**src/rtl/memtest_databus_control_if.sv**
```systemverilog
`default_nettype none
// ============================================================================
// memtest_databus_control_if : memory request/acknowledge bus
// Rev 1.0 - initial release
// ============================================================================
interface memtest_databus_control_if #(
  parameter int ADDR_WIDTH = 16
);
  logic [ADDR_WIDTH-1:0] o_mem_addr;
  logic                  o_mem_wr_req;
  logic                  o_mem_rd_req;
  logic                  i_mem_ack;

  modport master (
    output o_mem_addr,
    output o_mem_wr_req,
    output o_mem_rd_req,
    input  i_mem_ack
  );

  modport slave (
    input  o_mem_addr,
    input  o_mem_wr_req,
    input  o_mem_rd_req,
    output i_mem_ack
  );
endinterface
`default_nettype wire

```
**src/rtl/memtest_databus_control.sv**
```systemverilog
`default_nettype none
// ============================================================================
// memtest_databus_control : walking-ones data-bus test sequencer
// Optional ack timeout enabled by defining MEMTEST_DATABUS_TIMEOUT_EN.
// Rev 1.0 - initial release
// ============================================================================
module memtest_databus_control #(
  parameter int                    DATUM_WIDTH    = 8,
  parameter int                    ADDR_WIDTH     = 16,
  parameter logic [ADDR_WIDTH-1:0] TEST_ADDRESS   = '0,
  parameter int                    TIMEOUT_CYCLES = 64
) (
  input  logic                          i_clk,
  input  logic                          i_rst_n_async,
  input  logic                          i_start,
  memtest_databus_control_if.master     mem,
  input  logic                          i_equal_address_pattern,
  input  logic                          i_equal_zero_pattern,
  output logic                          o_rst_reg,
  output logic                          o_ena_reg_pattern,
  output logic                          o_ena_reg_address,
  output logic                          o_sel_mux_pattern_memory,
  output logic                          o_RL_shifter,
  output logic                          o_busy,
  output logic                          o_done,
  output logic                          o_pass,
  output logic [$clog2(DATUM_WIDTH):0]  o_fail_step,
  output logic                          o_timeout
);

  localparam int STEP_W = $clog2(DATUM_WIDTH) + 1;
  localparam logic [STEP_W-1:0] c_step_max = STEP_W'(DATUM_WIDTH);

  typedef enum logic [2:0] {
    S_IDLE, S_CLEAR, S_LOAD, S_WRITE, S_READ, S_CHECK, S_PASS, S_FAIL
  } state_t;

  state_t              r_state, w_next;
  logic [STEP_W-1:0]   r_step;
  logic                r_pass;
  logic [STEP_W-1:0]   r_fail_step;
  logic                r_timeout;
  logic                w_clear_result, w_step_inc, w_set_pass, w_set_fail, w_set_timeout;
  logic                w_tmo_hit;

`ifdef MEMTEST_DATABUS_TIMEOUT_EN
  localparam int TMO_W = $clog2(TIMEOUT_CYCLES + 1);
  logic [TMO_W-1:0] r_tmo_cnt;

  // Counts un-acked cycles of the current request; any state change clears it.
  always_ff @(posedge i_clk or negedge i_rst_n_async) begin
    if (!i_rst_n_async)
      r_tmo_cnt <= '0;
    else if ((r_state == S_WRITE || r_state == S_READ) && !mem.i_mem_ack && w_next == r_state)
      r_tmo_cnt <= r_tmo_cnt + 1'b1;
    else
      r_tmo_cnt <= '0;
  end

  assign w_tmo_hit = (r_tmo_cnt == TMO_W'(TIMEOUT_CYCLES - 1));
`else
  assign w_tmo_hit = 1'b0;
`endif

  always_ff @(posedge i_clk or negedge i_rst_n_async) begin
    if (!i_rst_n_async) begin
      r_state     <= S_IDLE;
      r_step      <= '0;
      r_pass      <= 1'b0;
      r_fail_step <= '0;
      r_timeout   <= 1'b0;
    end else begin
      r_state <= w_next;
      if (w_clear_result) begin
        r_step      <= '0;
        r_pass      <= 1'b0;
        r_fail_step <= '0;
        r_timeout   <= 1'b0;
      end
      if (w_step_inc && r_step < c_step_max)
        r_step <= r_step + 1'b1;
      if (w_set_pass)
        r_pass <= 1'b1;
      if (w_set_fail || w_set_timeout) begin
        r_pass      <= 1'b0;
        r_fail_step <= r_step;
      end
      if (w_set_timeout)
        r_timeout <= 1'b1;
    end
  end

  always_comb begin
    w_next                   = r_state;
    w_clear_result           = 1'b0;
    w_step_inc               = 1'b0;
    w_set_pass               = 1'b0;
    w_set_fail               = 1'b0;
    w_set_timeout            = 1'b0;
    o_rst_reg                = 1'b0;
    o_ena_reg_pattern        = 1'b0;
    o_ena_reg_address        = 1'b0;
    o_sel_mux_pattern_memory = 1'b0;
    o_done                   = 1'b0;
    mem.o_mem_wr_req         = 1'b0;
    mem.o_mem_rd_req         = 1'b0;
    case (r_state)
      S_IDLE: begin
        if (i_start) begin
          w_next         = S_CLEAR;
          w_clear_result = 1'b1;
        end
      end
      S_CLEAR: begin
        o_rst_reg = 1'b1;
        w_next    = S_LOAD;
      end
      S_LOAD: begin
        o_ena_reg_address = 1'b1;
        w_next            = S_WRITE;
      end
      S_WRITE: begin
        mem.o_mem_wr_req = 1'b1;
        if (mem.i_mem_ack) begin
          w_next = S_READ;
        end else if (w_tmo_hit) begin
          w_next        = S_FAIL;
          w_set_timeout = 1'b1;
        end
      end
      S_READ: begin
        mem.o_mem_rd_req         = 1'b1;
        o_sel_mux_pattern_memory = 1'b1;
        if (mem.i_mem_ack) begin
          w_next = S_CHECK;
        end else if (w_tmo_hit) begin
          w_next        = S_FAIL;
          w_set_timeout = 1'b1;
        end
      end
      S_CHECK: begin
        // A mismatch takes priority over the last-pattern flag.
        if (!i_equal_address_pattern) begin
          w_next     = S_FAIL;
          w_set_fail = 1'b1;
        end else if (i_equal_zero_pattern) begin
          w_next     = S_PASS;
          w_set_pass = 1'b1;
        end else begin
          o_ena_reg_pattern = 1'b1;
          w_step_inc        = 1'b1;
          w_next            = S_LOAD;
        end
      end
      S_PASS: begin
        o_done = 1'b1;
        w_next = S_IDLE;
      end
      S_FAIL: begin
        o_done = 1'b1;
        w_next = S_IDLE;
      end
      default: w_next = S_IDLE;
    endcase
  end

  assign o_busy         = (r_state != S_IDLE);
  assign mem.o_mem_addr = o_busy ? TEST_ADDRESS : '0;
  assign o_RL_shifter   = 1'b1;
  assign o_pass         = r_pass;
  assign o_fail_step    = r_fail_step;
  assign o_timeout      = r_timeout;

endmodule
`default_nettype wire
```
**src/flat_wrapper.sv**
```systemverilog
// flat-port wrapper written by rule: the top's interface ports become plain ports
module memtest_databus_control_flat 
#(
  parameter int                    DATUM_WIDTH    = 8,
  parameter int                    ADDR_WIDTH     = 16,
  parameter logic [ADDR_WIDTH-1:0] TEST_ADDRESS   = '0,
  parameter int                    TIMEOUT_CYCLES = 64
)
  (i_clk, i_rst_n_async, i_start, i_equal_address_pattern, i_equal_zero_pattern, o_rst_reg, o_ena_reg_pattern, o_ena_reg_address, o_sel_mux_pattern_memory, o_RL_shifter, o_busy, o_done, o_pass, o_fail_step, o_timeout, mem_o_mem_addr, mem_o_mem_wr_req, mem_o_mem_rd_req, mem_i_mem_ack);
  memtest_databus_control_if #(.ADDR_WIDTH(ADDR_WIDTH)) mem_i ();
  input  logic i_clk;
  input  logic i_rst_n_async;
  input  logic i_start;
  input  logic i_equal_address_pattern;
  input  logic i_equal_zero_pattern;
  output logic o_rst_reg;
  output logic o_ena_reg_pattern;
  output logic o_ena_reg_address;
  output logic o_sel_mux_pattern_memory;
  output logic o_RL_shifter;
  output logic o_busy;
  output logic o_done;
  output logic o_pass;
  output logic [$clog2(DATUM_WIDTH):0] o_fail_step;
  output logic o_timeout;
  output wire logic [$bits(mem_i.o_mem_addr)-1:0] mem_o_mem_addr;
  output wire logic [$bits(mem_i.o_mem_wr_req)-1:0] mem_o_mem_wr_req;
  output wire logic [$bits(mem_i.o_mem_rd_req)-1:0] mem_o_mem_rd_req;
  input wire logic [$bits(mem_i.i_mem_ack)-1:0] mem_i_mem_ack;
  assign mem_o_mem_addr = mem_i.o_mem_addr;
  assign mem_o_mem_wr_req = mem_i.o_mem_wr_req;
  assign mem_o_mem_rd_req = mem_i.o_mem_rd_req;
  assign mem_i.i_mem_ack = mem_i_mem_ack;
  memtest_databus_control #(.DATUM_WIDTH(DATUM_WIDTH), .ADDR_WIDTH(ADDR_WIDTH), .TEST_ADDRESS(TEST_ADDRESS), .TIMEOUT_CYCLES(TIMEOUT_CYCLES)) u_core (.i_clk(i_clk), .i_rst_n_async(i_rst_n_async), .i_start(i_start), .mem(mem_i), .i_equal_address_pattern(i_equal_address_pattern), .i_equal_zero_pattern(i_equal_zero_pattern), .o_rst_reg(o_rst_reg), .o_ena_reg_pattern(o_ena_reg_pattern), .o_ena_reg_address(o_ena_reg_address), .o_sel_mux_pattern_memory(o_sel_mux_pattern_memory), .o_RL_shifter(o_RL_shifter), .o_busy(o_busy), .o_done(o_done), .o_pass(o_pass), .o_fail_step(o_fail_step), .o_timeout(o_timeout));
endmodule
```
**config.mk**
```make
export PLATFORM = asap7
export DESIGN_NAME = memtest_databus_control_flat
export DESIGN_NICKNAME = d
export VERILOG_FILES = /design/src/rtl/memtest_databus_control_if.sv /design/src/rtl/memtest_databus_control.sv /design/src/flat_wrapper.sv
export SDC_FILE = /design/constraint.sdc
export NUM_CORES = 1
export LEC_CHECK = 0
export BUFFER_PORTS_ARGS = -buffer_cell BUFx3_ASAP7_75t_R
export CAP_MARGIN = 20
export CELL_PAD_IN_SITES_DETAIL_PLACEMENT = 0
export CELL_PAD_IN_SITES_GLOBAL_PLACEMENT = 1
export CORE_MARGIN = 2.5
export CORE_UTILIZATION = 38
export CORNER = TC
export CTS_BUF_LIST = BUFx2_ASAP7_75t_R
export DETAILED_ROUTE_END_ITERATION = 8
export PLACE_DENSITY_LB_ADDON = 0.1
export SETUP_SLACK_MARGIN = 2.0
export SYNTH_ARGS = -nofsm -noshare
export SYNTH_HDL_FRONTEND = slang
export SYNTH_SLANG_ARGS = --single-unit
```
**constraint.sdc**
```tcl
# times in ps, capacitances in fF
create_clock -name i_clk -period 260 [get_ports i_clk]
set_clock_uncertainty 20 [all_clocks]
set_input_delay 39 -clock i_clk [delete_from_list [all_inputs] [get_ports i_clk]]
set_output_delay 39 -clock i_clk [all_outputs]
set_load 10 [all_outputs]
```
# [Word-level counts from Yosys, hierarchy flattened]
# Cells that the tools add are included.
[totals] out_inout_bits=31 word_cells=52 reg_bits=13 input_bits=6
[op_classes] addsub=1 n_lt_le_gt_ge=1 reduce_logical=8 eq_ne=10 muxes=27
[ops] operator="3-bit case mux with 7 select lines" count=1
[ops] operator="1-bit two-way mux" count=18
[ops] operator="3-bit two-way mux" count=5
[ops] operator="3-bit == test, second input constant" count=4
[ops] operator="4-bit two-way mux" count=3
[ops] operator="3-bit by 2-bit == test with 1-bit output, second input constant" count=2
[ops] operator="2-bit inequality test, second input constant" count=3
[ops] operator="3-bit nonzero test" count=2
[ops] operator="4-bit by 1-bit adder with 4-bit output, second input constant" count=1
[ops] operator="4-bit less-than comparator, second input constant" count=1
[ops] operator="2-bit nonzero test" count=2
[ops] operator="3-bit by 1-bit == test with 1-bit output, second input constant" count=1
[ops] operator="3-bit zero test" count=1
[ops] operator="3-bit AND reduction" count=1
[ops] operator="2-bit OR reduction" count=1
[ops] operator="1-bit logical AND" count=1

# [Longest topological paths before layout]
# Gate-level depths: netlist (run 1).
[logic_depth] ltp_word=5 ltp_mapped=6 depth_no_buf=4

# [Worst setup path before layout (run 1)]
# No wires, ideal clock.
[synth_path] kind="register to output" startpoint="register u_core.r_state[2]" endpoint="output o_sel_mux_pattern_memory" slack_ps=-15.4 path_buffers=2 path_stages_with_launch=5 required_time_ps=201.0 arrival_ps=216.4 path_cell_list="DFFASRHQNx1 BUFx12f INVx5 AND3x1 BUFx2"
[synth_via] elab_chain_cells=2
[synth_lines] item="from (decl)" line_no="memtest_databus_control.sv:38" source="state_t r_state, w_next;"
[synth_lines] item="from (signal assigned)" line_no="memtest_databus_control.sv:73" source="r_state <= w_next;"
[synth_lines] item="3-bit == test"
[synth_lines] item="1-bit two-way mux"
[synth_lines] item="to (decl)" line_no="flat_wrapper.sv:19" source="output logic o_sel_mux_pattern_memory;"
# Every way passes these cells.

# [Final worst setup path (run 1)]
[layout_path] startpoint="register u_core.r_state[1]" endpoint="output o_ena_reg_pattern"
[layout_via] elab_chain_cells=2
[layout_lines] item="3-bit == test" line_no="memtest_databus_control.sv:107" source="case (r_state)"
[layout_lines] item="1-bit two-way mux" line_no="memtest_databus_control.sv:107"
[layout_lines] item="to (decl)" line_no="flat_wrapper.sv:17" source="output logic o_ena_reg_pattern;"
# Every way passes these cells.

==> out/results.ini, run 1 <==
[drt]
first_iter_violations=24
m2_length_um=110
drt-pass1-iter-count=2
wl_m3_um=121
drtAntennaViolNets=0
via_count=891
wirelength_um=294
vias_per_cell=5.01
wire_per_inst_um=1.65
drc=0
wl_m4_um=50

[power]
pwr-share-comb_pct=72.3
total_power_w=0.000358
p_clk_share_pct=9.0
internal_power_w=0.000180
p_leak_nw=14.5
switching_share_pct=49.6
switchingPower_w=0.000177
sequentialPowerShare_pct=18.7
peakVddDrop_uv=9970
power_density_mw_per_mm2=21700

[worst_setup_path]
crit_required_ps=201
arrival_ps=217
cp_max_fo=3
worst_setup_path_end_kind=output pin
cp-start-kind=flip-flop
worst-setup-path-type=reg2out

[cts]
cts_max_level=1
cts_buffers=3
clkLatencyLatePin_ps=42
clk_path_buf_depth=2
ctsHoldBuffers=4
clk_pin_slew_worst_paths_ps=25
cts-root-buf=BUFx2
cts_sinks=12
tritoncts=built

[timing]
drv_slew=0
rsz0062_at_grt=true
fmax_mhz=3630
period_share_pct=106
finalWorstSetupSlack_ps=-15.5
post-route-min-period_ps=276
final_hold_viol_count=0
tightest_slew_ps=55.8
relSlewSlack_pct=82.6
finalSetupViolCount=6

[status]
violations=negative setup slack
status=finished with violations

[logic_synthesis]
synthAdderAreaFrac_pct=0
synth-xor-area-share_pct=0
synth_comb_area_leader=buffers and inverters
synth-simple-area-share_pct=17.5
synthCells=95
syn-cell-area_um2=11.8
yosysWarnings=1
seq_area_frac_synth_pct=38.5
ys_types=26
syn_area_per_cell_um2=0.124
synth-compound-area-share_pct=18.1
ys_ff_latch=12

[layout]
area.growth.synth_to_final_pct=39.3
antenna_cells=0
fillerInstances=165
final_cell_area_um2=16.5
nNetsFinal=147
drive_above_1_share_pct=42.9

[floorplan]
io_pins=37
initial_utilization_pct=41.8
rows=19
die_x_um=10.6
die_area_um2=112
coreArea_um2=28.3
die_h_um=10.6

[place]
dp_hpwl_um=233
io_buffers=18
place_congestion=0.449
placed_area_um2=14.0

[min_path]
min_path_type=in2reg

[global_routing]
grt_pass1_wl_um=455
grt_max_degree=13
grt_usage_pct=3.22
grt_pass1_vias=855
gr-total-overflow=0

[job]
max_cap_viol_count=0

-- logic make-up after synthesis --
family | count (synthesis)
buffers and inverters | 40
DFF | 12
AOI/OAI and AO/OA | 20
and+or+nand+nor | 21
other | 2
-- what timing repair did --
action	4_1_cts	5_1_grt
cloned	0	1
gates resized for setup	21	7
setup buffers	5	4
endpoints found under the hold margin	14	1
endpoints found under the setup margin	8	9
pin swaps	0	3
-- routing by layer --
layer	share of wire (%)	track usage [%]	vias to the layer above
M1	-	-	353
M4	17	2.67	17
M3	41	5.01	78
M7	0	0	-
M6	0	0	0
M5	3.7	1.20	0
M2	37	7.08	443
-- worst max-delay path, stage by stage, from the launching register on --
cell	delay (ps)
DFFASRHQNx1	72
BUFx3	26
AND3x4	25
AND3x4	29
BUFx12f	20
-- through the flow --
stage	util, %	std cells	TNS (ps)	hold WS, ps	worst slack [ps]
after floorplan	-	123	0	-2.16	6.18
after global placement	49.4	160	0	19.3	25.0
after detailed placement	49.4	160	0	19.7	22.2
after CTS	56.0	173	-57.0	0.618	-19.5
after global routing	58.3	178	-99.2	0.378	-23.0
final	58.3	178	-48.7	2.52	-15.5
-- power groups by stage --
stage / Combinational [W] / Sequential, W / Clock (W)
after global routing: 0.000267 / 0.0000677 / 0.0000354
after global placement: 0.000201 / 0.0000657 / 0
after floorplan: 0.000181 / 0.0000642 / 0
after detailed placement: 0.000201 / 0.0000660 / 0
after CTS: 0.000238 / 0.0000663 / 0.0000332
final: 0.000259 / 0.0000669 / 0.0000321
-- registers in the layout, indices dropped and copies added, names as in the netlist --
name and cells:
u_core.r_state 3, u_core.o_pass 1, u_core.r_step 4, u_core.o_fail_step 4
-- layout by cell type (no fill, tap or decap), drive strengths merged --
cell and n:
INV 18, NOR2 2, OAI22 1, OA21 2
NAND2 1, OR3 2, DFFASRHQN 12, AND3 11
AND4 1, BUF 39, AO21 8, AO32 6
NOR3 1, TIEHI 13, OA211 2, AND2 3
AOI21 1, TIELO 17
-- Yosys cell counts, drive strengths merged --
cell type	count	area (um^2)
DFFASRHQN	12	4.55
INV	17	0.831
OA21	2	0.204
AOI21	1	0.117
AO32	6	0.700
AND3	11	1.11
NOR2	2	0.175
OAI22	1	0.146
TIEHI	1	0.0437
OR3	2	0.175
AND2	3	0.262
OA211	2	0.233
NAND2	1	0.0875
AND4	1	0.102
AO21	8	0.744
BUF	23	2.14
NOR3	1	0.160
TIELO	1	0.0437
-- path summary, 6_finish.rpt --
path	to	from	slack, ps	cells past startpoint
max	o_ena_reg_pattern	u_core.r_state[1]$_DFFE_PN0P_	-16	4
min	u_core.o_pass$_DFFE_PN0P_	i_equal_address_pattern	3	2
max reg2reg	u_core.r_step[1]$_DFFE_PN0P_	u_core.r_state[1]$_DFFE_PN0P_	7	6
min reg2reg	u_core.r_step[3]$_DFFE_PN0P_	u_core.r_step[3]$_DFFE_PN0P_	40	1
max in group asynchronous	u_core.r_step[0]$_DFFE_PN0P_	i_rst_n_async	196	3
min in group asynchronous	u_core.o_pass$_DFFE_PN0P_	i_rst_n_async	4	3
-- final cells by class --
class | count | area (um^2) | area share, %
sequential | 12 | 4.55 | 27.6
tap | 38 | 1.11 | 6.73
tie | 30 | 1.31 | 7.96
clock inverter | 1 | 0.0583 | 0.354
timing repair buffer | 36 | 3.95 | 24.0
multi-input combinational | 41 | 4.40 | 26.7
inverter | 17 | 0.875 | 5.31
clock buffer | 3 | 0.219 | 1.33
Note: power is estimated with default switching activity, not from simulation.
==> run 2, diff against run 1 <==
- CORE_UTILIZATION: 38 -> 34
- clock period: 260 -> 220 ps (I/O delays scaled with it)
==> run 2 against run 1 <==
Against the previous run:
- the run still ends with negative setup slack unresolved
- hold slack improved by 3.3 ps
- via count increased by 1.5%
- critical path depth unchanged
- global-route usage decreased by 0.27 points
- register-to-register slack got worse by 33 ps
- non-clock buffer count decreased by 2
- combinational power increased by 16%
- clock power increased by 21%
- final cell count increased by 1.1%
- sequential share of layout area decreased by 0.36 points
- critical endpoint unchanged
==> out/results.ini, run 2 (synthesis gave the netlist of run 1 again) <==
[worst_setup_path]
crit_family=flip-flops
worst_r2r_endpoint=u_core.o_fail_step[0]$_DFFE_PN0P_
critPathSlowestCell=DFFASRHQNx1
crit_required_ps=167  ; -34 ps
cp_max_fo=2  ; -1
reg2reg_depth=6  ; unchanged
arrival_ps=212  ; -5 ps
worst_setup_path_end_kind=output pin
worst-setup-path-type=reg2out
crit_path_max_incr_delay_ps=80  ; +8 ps
cp-start-kind=flip-flop
worstPathCellList=INVx5, AND3x4, AND3x4, BUFx12f
worstReg2RegStart=u_core.r_state[2]$_DFFE_PN0P_
r2r_setup_slack_ps=-26  ; -33 ps
critPathBufInv=2  ; unchanged
cp_common_cell=AND3x4

[status]
violations=negative setup slack
status=finished with violations

[layout]
final_common_cell=TIELOx1
seqCellArea_um2=4.55  ; unchanged
nNetsFinal=145  ; -1.4%
area.growth.synth_to_final_pct=41.2
final_cell_mix=TIELOx1 (17), BUFx3 (16), INVx1 (13), TIEHIx1 (13), DFFASRHQNx1 (12)
fillerInstances=204  ; +24%
drive_above_1_share_pct=42.8  ; -0.10 points
multiInputGateArea_um2=4.72  ; +7.3%
utilization_pct=50.5  ; -7.8 points
antenna_cells=0  ; unchanged

[global_routing]
grt_pass1_vias=857  ; +0.23%
grt_usage_pct=2.94  ; -0.27 points
grt_max_degree=13  ; unchanged
gr-total-overflow=0  ; unchanged
grt_pass1_wl_um=449  ; -1.3%

[drt]
drtAntennaViolNets=0  ; unchanged
first_iter_violations=10  ; -58%
drt-pass1-iter-count=2  ; unchanged
wire_per_inst_um=1.61  ; -2.5%
vias_per_cell=5.02  ; +0.33%
drc=0  ; unchanged
wirelength_um=290  ; -1.4%
via_count=904  ; +1.5%

[timing]
fin_tns_setup_ps=-517  ; -469 ps
tightest_slew_ps=54.4  ; -1.34 ps
fmax_mhz=3780
relSlewSlack_pct=83.0  ; +0.42 points
post-route-min-period_ps=265
holdWs_ps=5.78  ; +3.26 ps
drv_slew=0  ; unchanged
finalSetupViolCount=17  ; +11
period_share_pct=120
final_hold_viol_count=0  ; unchanged
finalWorstSetupSlack_ps=-44.7  ; -29.2 ps
rsz0062_at_grt=true

[floorplan]
die_h_um=10.9  ; +3.0%
coreArea_um2=33.1  ; +17%
die_area_um2=119  ; +6.1%
initial_utilization_pct=35.8  ; -6.1 points
rows=21  ; +2
die_x_um=10.9  ; +3.0%
io_pins=37  ; unchanged

[place]
io_buffers=18  ; unchanged
dp_hpwl_um=238  ; +1.9%
place_congestion=0.465  ; +3.5%

[min_path]
hold_path_end=u_core.r_state[2]$_DFFE_PN0P_
hold_depth=3  ; +1
hold_start=mem_i_mem_ack
min_path_type=in2reg

[power]
peakVddDrop_uv=10900  ; +9.3%
p_leak_nw=14.5  ; -0.36%
power_density_mw_per_mm2=25000  ; +15%
total_power_w=0.000417  ; +17%

[cts]
clk_pin_slew_worst_paths_ps=26  ; about the same
cts_sinks=12  ; unchanged
cts-root-buf=BUFx2
clk_path_buf_depth=2  ; unchanged
cts_max_level=1  ; unchanged
tritoncts=built
cts_buffers=3  ; unchanged
clkLatencyLatePin_ps=42  ; about the same

[job]
max_cap_viol_count=0  ; unchanged

## run 2: changes by cell type in the layout (fill, tap and decap cells not counted), sizes merged
cell,delta
BUF,-2
## run 2: worst max-delay path by stage
stage | end | slack [ps] | from | cells past startpoint
after global placement | u_core.r_step[1]$_DFFE_PN0P_ | -7 | u_core.r_state[2]$_DFFE_PN0P_ | 5
after detailed placement | u_core.r_step[1]$_DFFE_PN0P_ | -9 | u_core.r_state[2]$_DFFE_PN0P_ | 5
final | o_ena_reg_pattern | -45 | u_core.r_state[2]$_DFFE_PN0P_ | 4
after floorplan | o_ena_reg_pattern | -11 | u_core.r_state[2]$_DFFE_PN0P_ | 5
after global routing | o_busy | -49 | u_core.r_state[2]$_DFFE_PN0P_ | 4
after CTS | mem_o_mem_rd_req | -47 | u_core.r_state[2]$_DFFE_PN0P_ | 4
## run 2: worst min-delay path, cell delays in order
cell    delay [ps]
BUFx2           15
BUFx3           17
AO32x1          20
## run 2: report_power, final
| part | total [W] | leakage, nW | internal [W] | switching [W] |
|---|---|---|---|---|
| sequential | 0.0000777 | 1.78 | 0.0000663 | 0.0000114 |
| clock | 0.0000387 | 0.256 | 0.0000152 | 0.0000235 |
| combinational | 0.000301 | 12.5 | 0.000126 | 0.000174 |
| total | 0.000417 | 14.5 | 0.000208 | 0.000209 |
## run 2: cell type report
type	instances	share of cell area [%]
inverters	17	5.24
clock inverters	1	0.349
repair buffers	34	22.4
tie cells	30	7.86
flip-flops and latches	12	27.2
well taps	42	7.34
clock buffers	3	1.31
multi-input cells	41	28.3
## run 2: timing repair
action | CTS | global route
resized for setup | 16 | 7
setup buffers | 4 | 1
endpoints found under the setup margin | 16 | 17
pin swaps | 12 | 0
endpoints found under the hold margin | 14 | 0
cloned | 0 | 0
hold buffers | 6 | 0
## run 2: metal layers
layer	share of wire, %	wire length, um	vias to the layer above	global-route usage (%)
M7	0	0	-	0
M6	0	0	0	0
M5	6.9	20	0	1.89
M4	14	42	17	2.16
M3	40	117	62	4.72
M2	38	110	476	5.92
M1	-	-	349	-
## run 2: through the flow
step	instance area [um^2]	setup slack [ps]	cells
4_1_cts	16.3	-47.0	180
3_3_place_gp	14.6	-6.58	166
6_report	16.7	-44.7	180
5_1_grt	16.7	-49.4	180
3_5_place_dp	14.6	-8.76	166
2_1_floorplan	13.3	-10.6	123
==> run 3, diff against run 2 <==
==> constraint.sdc (replaced) <==
# times in ps, capacitances in fF
create_clock -name i_clk -period 220 [get_ports i_clk]
set_clock_uncertainty 20 [all_clocks]
set_input_delay 44 -clock i_clk [delete_from_list [all_inputs] [get_ports i_clk]]
set_output_delay 44 -clock i_clk [all_outputs]
set_load 10 [all_outputs]
==> run 3 against run 2 <==
Against the previous run:
- flip-flop and latch count unchanged
- count of clock-buffer cells in the layout is the same
- combinational power increased by 4%
- highest routed layer unchanged
- maximum frequency is 4.4% lower
- the flow still finishes with violations (negative setup slack)
- largest power group unchanged
- worst setup slack worse by 12 ps
- first-iteration DRC count grew to 2.5 times the previous value
- clock power about the same
- die area unchanged
- global-route usage up 0.080 points
- hold slack got worse by 2.0 ps
- final cell count is 0.56% higher
==> out/results.ini, run 3 (synthesis gave the netlist of run 1 again) <==
[floorplan]
rows=21  ; unchanged
coreArea_um2=33.1  ; unchanged
io_pins=37  ; unchanged
die_area_um2=119  ; unchanged
initial_utilization_pct=35.8  ; unchanged
die_h_um=10.9  ; unchanged
die_x_um=10.9  ; unchanged

[worst_setup_path]
arrival_ps=213  ; about the same
worst-setup-path-type=reg2out
worstSetupStartpoint=u_core.r_state[2]$_DFFE_PN0P_
worstReg2RegStart=u_core.r_state[2]$_DFFE_PN0P_
crit_required_ps=156  ; -11 ps
cp_max_fo=2  ; unchanged
worst_setup_path_end_kind=output pin
cp-start-kind=flip-flop

[drt]
drt-pass1-iter-count=2  ; unchanged
wirelength_um=305  ; +5.2%
first_iter_violations=25  ; +15
drc=0  ; unchanged
wire_per_inst_um=1.69  ; +4.6%
drtAntennaViolNets=0  ; unchanged
via_count=914  ; +1.1%
vias_per_cell=5.05  ; +0.55%

[timing]
tightest_slew_ps=53.3  ; -1.13 ps
fmax_mhz=3610  ; -4.4%
holdWs_ps=3.73  ; -2.05 ps
finalSetupViolCount=19  ; +2
drv_slew=0  ; unchanged
post-route-min-period_ps=277  ; +12.1 ps
relSlewSlack_pct=83.3  ; +0.35 points
period_share_pct=126  ; +5.5 points
final_hold_viol_count=0  ; unchanged
finalWorstSetupSlack_ps=-56.8  ; -12.1 ps
rsz0062_at_grt=true

[cts]
cts_sinks=12  ; unchanged
clkLatencyLatePin_ps=42  ; about the same
cts_buffers=3  ; unchanged
cts-root-buf=BUFx2
clk_path_buf_depth=2  ; unchanged
tritoncts=built
cts_max_level=1  ; unchanged
clk_pin_slew_worst_paths_ps=25  ; about the same

[layout]
utilization_pct=51.6  ; +1.1 points
fillerInstances=183  ; -10%
final_common_cell=BUFx3
antenna_cells=0  ; unchanged
final_cell_mix=BUFx3 (18), TIELOx1 (17), INVx1 (14), TIEHIx1 (13), DFFASRHQNx1 (12)
nNetsFinal=146  ; +0.69%
area.growth.synth_to_final_pct=44.3
drive_above_1_share_pct=41.7  ; -1.0 points

[status]
violations=negative setup slack
status=finished with violations

[global_routing]
grt_usage_pct=3.02  ; +0.080 points
grt_max_degree=13  ; unchanged
grt_pass1_wl_um=461  ; +2.7%
gr-total-overflow=0  ; unchanged
grt_pass1_vias=848  ; -1.1%

[place]
io_buffers=18  ; unchanged
dp_slack_ps=-16.2  ; -7.43 ps
place_congestion=0.465  ; unchanged
dp_hpwl_um=246  ; +3.3%

[power]
peakVddDrop_uv=12100  ; +11%
power_density_mw_per_mm2=25200  ; +0.92%
p_leak_nw=15.8  ; +9.0%
total_power_w=0.000430  ; +3.1%

[min_path]
hold_start=i_equal_zero_pattern
min_path_type=in2reg

[job]
max_cap_viol_count=0  ; unchanged

[run 3: timing repair]
item                       in CTS  in global routing
pin swaps                       0                 11
hold buffers                    3                  0
setup buffers                   2                  5
setup endpoints to repair      17                 19
gates resized for setup        25                  7
hold endpoints to repair       13                  0
[run 3: through the flow]
stage          setup TNS, ps  area (um^2)  std cells
2_1_floorplan          -40.9         13.3        123
3_3_place_gp            -144         14.7        168
3_5_place_dp            -154         14.7        168
4_1_cts                 -587         16.4        177
5_1_grt                 -759         17.1        181
6_report                -670         17.1        181
[run 3: worst max-delay path: stages, from the launching register on]
cell and delay (ps):
DFFASRHQNx1 80, INVx5 14, AND3x4 29, AND3x4 27
BUFx12f 19
[run 3: final timing paths]
kind / endpoint / cells after the start / slack, ps
max: o_ena_reg_pattern / 4 / -57
min: u_core.o_pass$_DFFE_PN0P_ / 2 / 4
max reg2reg: u_core.o_fail_step[2]$_DFFE_PN0P_ / 7 / -39
min reg2reg: u_core.r_step[3]$_DFFE_PN0P_ / 1 / 41
max in group asynchronous: u_core.r_state[2]$_DFFE_PN0P_ / 3 / 152
min in group asynchronous: u_core.o_pass$_DFFE_PN0P_ / 3 / 8
[run 3: metal layers]
metal	wire length, um	track usage (%)	up-vias	share of wire, %
M1	-	-	351	-
M7	0	0	-	0
M6	0	0	0	0
M5	18	1.89	0	5.9
M4	39	2.13	17	13
M3	127	5.07	61	42
M2	119	5.94	485	39
[run 3: where the power goes]
group,total [W],switching (W),internal [W]
Combinational,0.000313,0.000177,0.000136
Sequential,0.0000791,0.0000128,0.0000663
Clock,0.0000387,0.0000235,0.0000152
[run 3: cell type report]
cell class                 count  area (um^2)  area share (%)
inverter                      17        0.875            5.13
tap                           42         1.22            7.18
sequential                    12         4.55            26.7
multi-input combinational     41         4.61            27.0
clock inverter                 1       0.0583           0.342
clock buffer                   3        0.219            1.28
timing repair buffer          35         4.21            24.7
tie                           30         1.31            7.69
